===== src/rtl/key_pkg.sv =====
`default_nettype none
// ============================================================================
//  Module      : key_pkg
//  Description : Shared types, widths and default timing constants for the
//                four-key debounce/scan block.
//  Revision    : 1.0  initial release
// ============================================================================
package key_pkg;

  // Debounce FSM encoding
  typedef enum logic [1:0] {
    IDLE         = 2'd0,
    PRESS_WAIT   = 2'd1,
    PRESSED      = 2'd2,
    RELEASE_WAIT = 2'd3
  } key_fsm_e;

  localparam int CNT_WIDTH = 20;
  localparam int KEY_NUM   = 4;
  localparam int REP_WIDTH = 25;

  // 20 ms debounce at 50 MHz
  localparam logic [CNT_WIDTH-1:0] CNT_MAX_DEF    = 20'd999_999;
  // Auto-repeat: 0.5 s initial delay, 0.1 s period at 50 MHz
  localparam logic [REP_WIDTH-1:0] REPEAT_DLY_DEF = 25'd24_999_999;
  localparam logic [REP_WIDTH-1:0] REPEAT_PER_DEF = 25'd4_999_999;

  // Index of the lowest set bit; 0 when the vector is empty
  function automatic logic [1:0] lowest_index(input logic [KEY_NUM-1:0] vec);
    lowest_index = 2'd0;
    for (int i = KEY_NUM - 1; i >= 0; i--) begin
      if (vec[i]) lowest_index = 2'(i);
    end
  endfunction

endpackage
`default_nettype wire


===== src/rtl/key_debounce.sv =====
`default_nettype none
// ============================================================================
//  Module      : key_debounce
//  Description : One push-button channel: 2-flop synchronizer, debounce FSM
//                with stability counter, one-cycle press pulse. With the
//                KEY_REPEAT_EN macro defined, a held key re-pulses after
//                REPEAT_DLY+1 cycles and then every REPEAT_PER+1 cycles.
//  Revision    : 1.0  initial release
// ============================================================================
module key_debounce
  import key_pkg::*;
#(
  // CNT_MAX must be at least 1: the first stable sample is counted on entry
  // to the wait state, so the counter starts at 1.
  parameter logic [CNT_WIDTH-1:0] CNT_MAX    = CNT_MAX_DEF
`ifdef KEY_REPEAT_EN
  ,
  parameter logic [REP_WIDTH-1:0] REPEAT_DLY = REPEAT_DLY_DEF,
  parameter logic [REP_WIDTH-1:0] REPEAT_PER = REPEAT_PER_DEF
`endif
) (
  input  logic clk_i,
  input  logic rst_i,
  input  logic key_n_i,   // raw, active-low, asynchronous
  output logic state_o,   // debounced level, 1 = pressed
  output logic press_o    // one-cycle press pulse
);

  localparam logic [CNT_WIDTH-1:0] CNT_ONE = CNT_WIDTH'(1);

  logic [1:0]           sync_q;
  key_fsm_e             state_q, state_d;
  logic [CNT_WIDTH-1:0] cnt_q, cnt_d;
  logic                 press_q, press_d;
  logic                 key_s;       // synchronized key, active-low
  logic                 debounce_hit;
  logic                 repeat_hit;

  assign key_s = sync_q[1];

  // Two-flop synchronizer; resets to released so reset never fakes a press
  always_ff @(posedge clk_i or posedge rst_i) begin
    if (rst_i) sync_q <= 2'b11;
    else       sync_q <= {sync_q[0], key_n_i};
  end

  // FSM, stability counter and press pulse registers
  always_ff @(posedge clk_i or posedge rst_i) begin
    if (rst_i) begin
      state_q <= IDLE;
      cnt_q   <= '0;
      press_q <= 1'b0;
    end else begin
      state_q <= state_d;
      cnt_q   <= cnt_d;
      press_q <= press_d;
    end
  end

  // Next state: a level change is accepted after CNT_MAX+1 consecutive
  // samples at the new level; any bounce returns to the settled state.
  always_comb begin
    state_d      = state_q;
    cnt_d        = cnt_q;
    debounce_hit = 1'b0;
    case (state_q)
      IDLE: begin
        if (!key_s) begin
          state_d = PRESS_WAIT;
          cnt_d   = CNT_ONE;
        end
      end
      PRESS_WAIT: begin
        if (key_s) begin
          state_d = IDLE;
          cnt_d   = '0;
        end else if (cnt_q == CNT_MAX) begin
          state_d      = PRESSED;
          cnt_d        = '0;
          debounce_hit = 1'b1;
        end else begin
          cnt_d = cnt_q + CNT_ONE;
        end
      end
      PRESSED: begin
        if (key_s) begin
          state_d = RELEASE_WAIT;
          cnt_d   = CNT_ONE;
        end
      end
      RELEASE_WAIT: begin
        if (!key_s) begin
          state_d = PRESSED;
          cnt_d   = '0;
        end else if (cnt_q == CNT_MAX) begin
          state_d = IDLE;
          cnt_d   = '0;
        end else begin
          cnt_d = cnt_q + CNT_ONE;
        end
      end
      default: begin
        state_d = IDLE;
        cnt_d   = '0;
      end
    endcase
    press_d = debounce_hit | repeat_hit;
  end

`ifdef KEY_REPEAT_EN
  localparam logic [REP_WIDTH-1:0] REP_ONE = REP_WIDTH'(1);

  logic [REP_WIDTH-1:0] rep_cnt_q, rep_cnt_d;
  logic                 rep_init_q, rep_init_d;  // 1 = still in initial delay

  // Repeat counter registers
  always_ff @(posedge clk_i or posedge rst_i) begin
    if (rst_i) begin
      rep_cnt_q  <= '0;
      rep_init_q <= 1'b1;
    end else begin
      rep_cnt_q  <= rep_cnt_d;
      rep_init_q <= rep_init_d;
    end
  end

  // Counts only while settled in PRESSED; a release bounce pauses it and
  // returning to IDLE (or never having left it) restarts the sequence.
  always_comb begin
    rep_cnt_d  = rep_cnt_q;
    rep_init_d = rep_init_q;
    repeat_hit = 1'b0;
    if (state_q == PRESSED && !key_s) begin
      if (rep_cnt_q == (rep_init_q ? REPEAT_DLY : REPEAT_PER)) begin
        repeat_hit = 1'b1;
        rep_cnt_d  = '0;
        rep_init_d = 1'b0;
      end else begin
        rep_cnt_d = rep_cnt_q + REP_ONE;
      end
    end else if (state_q == IDLE || state_q == PRESS_WAIT) begin
      rep_cnt_d  = '0;
      rep_init_d = 1'b1;
    end
  end
`else
  assign repeat_hit = 1'b0;
`endif

  assign state_o = (state_q == PRESSED) || (state_q == RELEASE_WAIT);
  assign press_o = press_q;

endmodule
`default_nettype wire


===== src/rtl/key_scan.sv =====
`default_nettype none
// ============================================================================
//  Module      : key_scan
//  Description : Four active-low push-buttons debounced into level, press
//                pulses and a registered lowest-index key_code/key_valid
//                event. Optional macro KEY_REPEAT_EN adds auto-repeat.
//  Revision    : 1.0  initial release
// ============================================================================
module key_scan
  import key_pkg::*;
#(
  parameter logic [CNT_WIDTH-1:0] CNT_MAX    = CNT_MAX_DEF
`ifdef KEY_REPEAT_EN
  ,
  parameter logic [REP_WIDTH-1:0] REPEAT_DLY = REPEAT_DLY_DEF,
  parameter logic [REP_WIDTH-1:0] REPEAT_PER = REPEAT_PER_DEF
`endif
) (
  input  logic               sys_clk,
  input  logic               sys_rst,
  input  logic [KEY_NUM-1:0] key_in,
  output logic [KEY_NUM-1:0] key_state,
  output logic [KEY_NUM-1:0] key_press,
  output logic [1:0]         key_code,
  output logic               key_valid
);

  logic [1:0] key_code_q;
  logic       key_valid_q;

  for (genvar i = 0; i < KEY_NUM; i++) begin : g_key
    key_debounce #(
      .CNT_MAX   (CNT_MAX)
`ifdef KEY_REPEAT_EN
      ,
      .REPEAT_DLY(REPEAT_DLY),
      .REPEAT_PER(REPEAT_PER)
`endif
    ) u_key (
      .clk_i  (sys_clk),
      .rst_i  (sys_rst),
      .key_n_i(key_in[i]),
      .state_o(key_state[i]),
      .press_o(key_press[i])
    );
  end

  // Priority encoder: lowest pressed index wins, code holds between events
  always_ff @(posedge sys_clk or posedge sys_rst) begin
    if (sys_rst) begin
      key_valid_q <= 1'b0;
      key_code_q  <= 2'd0;
    end else begin
      key_valid_q <= |key_press;
      if (|key_press) key_code_q <= lowest_index(key_press);
    end
  end

  assign key_valid = key_valid_q;
  assign key_code  = key_code_q;

endmodule
`default_nettype wire


===== config.mk =====
export PLATFORM = asap7
export DESIGN_NAME = key_scan
export DESIGN_NICKNAME = d
export VERILOG_FILES = /design/src/rtl/key_pkg.sv /design/src/rtl/key_debounce.sv /design/src/rtl/key_scan.sv
export SDC_FILE = /design/constraint.sdc
export NUM_CORES = 1
export LEC_CHECK = 0
export ABC_AREA = 1
export BUFFER_PORTS_ARGS = -buffer_cell BUFx2_ASAP7_75t_R
export CORE_UTILIZATION = 56
export CORNER = TC
export DETAILED_ROUTE_END_ITERATION = 10
export GPL_ROUTABILITY_DRIVEN = 0
export HOLD_SLACK_MARGIN = 6.0
export PLACE_DENSITY = 0.79
export SLEW_MARGIN = 20
export SYNTH_ARGS = -nofsm -noshare
export SYNTH_HDL_FRONTEND = slang
export SYNTH_HIERARCHICAL = 1
export SYNTH_MINIMUM_KEEP_SIZE = 0
export SYNTH_SLANG_ARGS = --single-unit

===== constraint.sdc =====
# times in ps, capacitances in fF
create_clock -name sys_clk -period 300 [get_ports sys_clk]
set_clock_uncertainty 15 [all_clocks]
set_input_delay 60 -clock sys_clk [delete_from_list [all_inputs] [get_ports sys_clk]]
set_output_delay 60 -clock sys_clk [all_outputs]
set_load 0.5 [all_outputs]

==> flow_metrics.env, run 1 <==
export IMPL_synthFlopType="DFFASRHQNx1"
export IMPL_startpoint="g_key[0].u_key/cnt_q[1]"
export IMPL_cellLeakagePower_nw=81.9
export IMPL_drt_m2_wl_um=567
export IMPL_num_nets_final=863
export IMPL_min_period_over_period=0.958
export IMPL_r2r_start="g_key[0].u_key/cnt_q[1]"
export IMPL_finalSetupViolCount=0
export IMPL_tightestPinTransition_ps=134
export IMPL_cts_root_buffer="BUFx4"
export IMPL_status="finished, final reports clean"
export IMPL_yosys_area_top_type="DFFASRHQNx1"
export IMPL_hold_violations=0
export IMPL_routed_via_density=6.27
export IMPL_cp_arrival_ps=319
export IMPL_dr_pass1_iters=3
export IMPL_start_util=0.570
export IMPL_cts_setup_buffers=0
export IMPL_fillers=920
export IMPL_synth_seq_cells=103
export IMPL_synth_top_area_frac=0.388
export IMPL_seq_area_frac_synth=0.388
export IMPL_drt_iter0_markers=130
export IMPL_rows=49
export IMPL_num_antenna_cells=0
export IMPL_stdcell_area_um2=112
export IMPL_fin_tns_setup_ps=0
export IMPL_grt_first_pass_wirelength_um=2680
export IMPL_die_x_um=15.4
export IMPL_synth_commonest_cells="NAND2x1, DFFASRHQNx1, INVx1, NOR2x1, OAI21x1"
export IMPL_route_final_wire_length_um=1540
export IMPL_drc=0
export IMPL_path_max_fanout=15
export IMPL_cts_made_buffers=9
export IMPL_slew_violations=0
export IMPL_htreeDepth=3
export IMPL_dr_total_vias=6015
export IMPL_insertion_delay_ps=68
export IMPL_finalCriticalPeriod_ps=287
export IMPL_worstSetupEndpointType="register"
export IMPL_wl_per_cell_um=1.61
export IMPL_fmaxAchievable_ghz=3.48
export IMPL_dpl_hpwl_um=1200
export IMPL_highest_layer="M5"
export IMPL_area_growth_pct=11.3
export IMPL_instances_no_fill=960
export IMPL_grtUsageTotal=0.0837
export IMPL_crit_required_ps=332
export IMPL_cts_sinks=103
export IMPL_rsz0062_at_grt="no"
export IMPL_first_global_vias=5900
export IMPL_hold_ws_ps=9.13
export IMPL_synth_cells=707
export IMPL_syn_cell_area_um2=101
export IMPL_die_area_um2=237
export IMPL_irDropWorstVdd_mv=2.12
export IMPL_dp_cells=930
export IMPL_yosysMostFrequentCell="NAND2x1"
export IMPL_design_core_area_um2=176
export IMPL_fp_dieH_um=15.4
export IMPL_routed_wl_m3_um=861
export IMPL_hold_class="in2async"
export IMPL_tritoncts="done"
export IMPL_wl_m4_um=94
export IMPL_grt_max_degree=26
export IMPL_critPathKind="reg2reg"
export IMPL_port_buffers=16
export IMPL_async_flop_share=1.00
export IMPL_cts_max_path_buffers=2
export IMPL_synth_cell_type_count=37
export IMPL_clk_pin_slew_worst_paths_ps=31
export IMPL_critPathLaunchType="register"
export IMPL_synth_warning_count=36
export IMPL_grt_overflow=0
export IMPL_placed_cell_area_um2=109
export IMPL_drive_gt1_frac=0.248
export IMPL_io_pins=17
export IMPL_synth_area_leaders="DFFASRHQNx1, NAND2x1, OAI21x1"
export IMPL_power_density_nw_per_um2=5050
export IMPL_maxCapViolCount=0
export IMPL_slew_headroom=0.582
export IMPL_post_route_util=0.635
export IMPL_ant_nets=0
export IMPL_syn_avg_cell_area_um2=0.142
-- what timing repair did --
item                                    4_1_cts  5_1_grt
hold endpoints to repair                     14        0
endpoints found under the setup margin        0        1
hold buffers                                 14        0
gates resized for setup                       0        0
-- through the flow --
| step | power (mW) | worst slack [ps] |
|---|---|---|
| CTS | 0.569 | 9.78 |
| global placement | 0.336 | 19.9 |
| finish | 0.566 | 12.7 |
| global route | 0.586 | 0.289 |
| detailed placement | 0.338 | 13.7 |
| floorplan | 0.328 | 20.6 |
-- cells by family (layout without fill, tap and decap cells) --
family	Yosys count	in the layout	synth area share
AND/OR/NAND/NOR	316	316	0.313
flip-flops	103	103	0.388
other	5	103	0.00217
XOR/XNOR	56	56	0.0894
buffers and inverters	112	169	0.0704
AO/OA/AOI/OAI	115	115	0.137
-- layer usage --
layer / GRT usage / vias to the layer above
M3: 0.185 / 221
M2: 0.184 / 3389
M7: 0 / -
M5: 0.0156 / 0
M4: 0.0202 / 18
M1: - / 2387
M6: 0 / 0
-- cell usage in the layout, fill, tap and decap left out, types with 2 or more instances in the layout --
master,Yosys,routed
NOR2x1,82,82
BUFx2,2,30
NAND2x1,124,124
AOI21x1,10,10
BUFx4,2,9
XNOR2x2,17,17
INVx3,6,8
OA21x2,8,8
BUFx3,5,28
OAI21x1,67,67
INVx5,0,2
AND2x2,21,21
OAI22x1,21,21
XOR2x2,38,38
OR3x1,7,7
AO21x1,8,8
DFFASRHQNx1,103,103
NAND3x1,24,24
INVx1,82,82
NAND2x2,11,11
OR2x2,18,18
AND3x1,6,6
NOR2x2,12,12
TIEHIx1,5,103
INVx2,3,3
NOR3x1,7,7
-- registers in the layout, indices dropped and copies added, names as in the netlist --
signal	count
g_key.u_key/cnt_q	80
g_key.u_key/press_o	4
g_key.u_key/state_q	8
g_key.u_key/sync_q	8
key_code	2
key_valid	1
-- power by group --
part | total [mW] | internal, mW | switching (mW)
Combinational | 0.0785 | 0.0275 | 0.0509
Sequential | 0.254 | 0.245 | 0.00911
Clock | 0.233 | 0.0891 | 0.144
Total | 0.566 | 0.362 | 0.204
-- worst paths after layout --
| check | end | slack, ps | cells past startpoint |
|---|---|---|---|
| max | g_key[0].u_key/cnt_q[7] | 13 | 6 |
| min | g_key[0].u_key/cnt_q[15] | 9 | 3 |
| max reg2reg | g_key[0].u_key/cnt_q[7] | 13 | 6 |
| min reg2reg | g_key[1].u_key/sync_q[1] | 29 | 1 |
| max in group asynchronous | g_key[1].u_key/sync_q[1] | 165 | 5 |
| min in group sys_clk | g_key[1].u_key/sync_q[0] | 24 | 4 |
-- cell type report --
| class | instances | area (um^2) | area share |
|---|---|---|---|
| Multi-Input combinational cell | 487 | 54.3 | 0.485 |
| Clock inverter | 5 | 0.671 | 0.00599 |
| Timing Repair Buffer | 59 | 4.78 | 0.0427 |
| Clock buffer | 11 | 1.30 | 0.0116 |
| Tie cell | 103 | 4.51 | 0.0402 |
| Tap cell | 98 | 2.86 | 0.0255 |
| Inverter | 94 | 4.55 | 0.0406 |
| Sequential cell | 103 | 39.0 | 0.349 |
-- critical path: stages (launching register included) --
cell	delay (ps)
DFFASRHQNx1	80
NOR2x2	24
NAND2x2	28
NOR2x2	22
NAND3x2	28
NAND2x2	40
OAI22x1	25
(Power assumes the default switching activity.)
==> inputs of run 2 (changes only) <==
CORE_UTILIZATION = 63   (was 56)
PLACE_DENSITY = 0.86   (was 0.79)
RECOVER_POWER = 50   (was unset)
SLEW_MARGIN = unset   (was 20)
==> flow_metrics.env, run 2 (same netlist as run 1, synthesis figures left out) <==
export IMPL_dr_pass1_iters=4
export IMPL_cts_made_buffers=9
export IMPL_htreeDepth=3
export IMPL_tightestPinTransition_ps=134
export IMPL_cts_max_path_buffers=2
export IMPL_irDropWorstVdd_mv=2.38
export IMPL_critPathBufInv=0
export IMPL_hold_violations=0
export IMPL_drc=0
export IMPL_final_cell_mix="NAND2x1, DFFASRHQNx1, TIEHIx1"
export IMPL_wl_per_cell_um=1.65
export IMPL_post_route_util=0.714
export IMPL_hold_ws_ps=11.7
export IMPL_seqCellArea_um2=39.0
export IMPL_largest_reg_flops=80
export IMPL_num_antenna_cells=0
export IMPL_multiInputGateArea_um2=54.3
export IMPL_path_max_fanout=15
export IMPL_finalSetupViolCount=0
export IMPL_grt_overflow=0
export IMPL_critPathLaunchType="register"
export IMPL_worstSetupEndpointType="register"
export IMPL_fp_dieH_um=14.6
export IMPL_routed_wl_m3_um=862
export IMPL_dpl_hpwl_um=1210
export IMPL_power_density_nw_per_um2=4970
export IMPL_cts_root_buffer="BUFx4"
export IMPL_min_period_over_period=0.958
export IMPL_grtUsageTotal=0.0950
export IMPL_io_pins=17
export IMPL_grt_first_pass_wirelength_um=2670
export IMPL_p_total_uw=555
export IMPL_worstPathCellList="NOR2x2 -> NAND2x2 -> NOR2x2 -> NAND3x2 -> NAND2x2 -> OAI22x1"
export IMPL_status="finished, final reports clean"
export IMPL_routed_via_density=6.38
export IMPL_rsz0062_at_grt="no"
export IMPL_fmaxAchievable_ghz=3.48
export IMPL_crit_required_ps=331
export IMPL_finalCriticalPeriod_ps=287
export IMPL_slew_violations=0
export IMPL_critPathKind="reg2reg"
export IMPL_critical_path_top_delay_family="simple AND/OR/NAND/NOR gates"
export IMPL_cpPeakStageDelay_ps=79
export IMPL_reg_top3="g_key.u_key/cnt_q x80, g_key.u_key/state_q x8, g_key.u_key/sync_q x8"
export IMPL_insertion_delay_ps=68
export IMPL_die_x_um=14.6
export IMPL_drt_iter0_markers=115
export IMPL_grt_max_degree=26
export IMPL_fillers=788
export IMPL_die_area_um2=214
export IMPL_rows=46
export IMPL_dr_total_vias=6096
export IMPL_cts_resized=0
export IMPL_cellLeakagePower_nw=81.8
export IMPL_port_buffers=16
export IMPL_maxCapViolCount=0
export IMPL_route_final_wire_length_um=1570
export IMPL_hold_class="in2async"
export IMPL_fin_tns_setup_ps=0
export IMPL_cp_arrival_ps=318
export IMPL_cp_slowest_cell="DFFASRHQNx1"
export IMPL_ant_nets=0
export IMPL_max_flop_register="g_key.u_key/cnt_q"
export IMPL_tritoncts="done"
export IMPL_layout_commonest_cell="NAND2x1"
export IMPL_clk_pin_slew_worst_paths_ps=31
export IMPL_design_core_area_um2=156
export IMPL_drt_m2_wl_um=579
export IMPL_slew_headroom=0.582
export IMPL_drive_gt1_frac=0.249
export IMPL_num_nets_final=864
export IMPL_wl_m4_um=104
export IMPL_start_util=0.644
export IMPL_first_global_vias=5795
export IMPL_cts_sinks=103
export IMPL_area_growth_pct=10.8
-- run 2: changes by cell type in the layout (fill, tap and decap cells not counted) --
cell	previous run	this run
BUFx8	1	2
INVx5	2	0
BUFx3	28	25
BUFx2	30	34
BUFx10	1	0
INVx4	1	2
INVx3	8	10
CKINVDCx5p33	1	0
-- run 2: worst paths after layout --
check                      cells past startpoint  slack (ps)                     start                        to
max                                            6          13   g_key[0].u_key/cnt_q[1]   g_key[0].u_key/cnt_q[9]
max in group asynchronous                      4         158                   sys_rst   g_key[0].u_key/cnt_q[8]
min in group sys_clk                           4          25                 key_in[0]  g_key[0].u_key/sync_q[0]
max reg2reg                                    6          13   g_key[0].u_key/cnt_q[1]   g_key[0].u_key/cnt_q[9]
min reg2reg                                    1          27  g_key[2].u_key/sync_q[0]  g_key[2].u_key/sync_q[1]
min                                            3          12                   sys_rst  g_key[2].u_key/cnt_q[10]
-- run 2: power breakdown --
group	internal [mW]	leakage (nW)	switching, mW
logic	0.0272	64.7	0.0506
registers	0.245	15.1	0.00917
clock network	0.0838	1.96	0.138
-- run 2: tightest hold or removal path, cell delays in order --
cell	delay (ps)
BUFx2	15
BUFx2	24
INVx1	31
-- run 2: metrics by stage --
stage                     setup WS, ps  instances  cell area [um^2]
after floorplan                   20.6        805               105
after global placement            20.4        925               109
after detailed placement          13.4        925               109
after CTS                         10.8        953               111
after global routing              1.24        955               112
final                             12.7        955               112
-- run 2: what timing repair did --
action                                  CTS  global route
endpoints found under the setup margin    0             5
endpoints found under the hold margin    13             2
setup buffers                             0             0
hold buffers                             12             2
-- run 2: final cells by class --
class                           count  area share
Tap cell                           92      0.0241
Multi-Input combinational cell    487       0.487
Clock inverter                      5     0.00340
Sequential cell                   103       0.350
Timing Repair Buffer               60      0.0431
Clock buffer                       11      0.0114
Inverter                           94      0.0408
Tie cell                          103      0.0404
-- run 2: metal layers --
metal / vias up / global-route usage / share of wire
M1: 2389 / - / -
M6: 0 / 0 / 0
M3: 245 / 0.205 / 0.55
M2: 3440 / 0.216 / 0.37
M4: 22 / 0.0168 / 0.066
M5: 0 / 0.0233 / 0.017
M7: - / 0 / 0
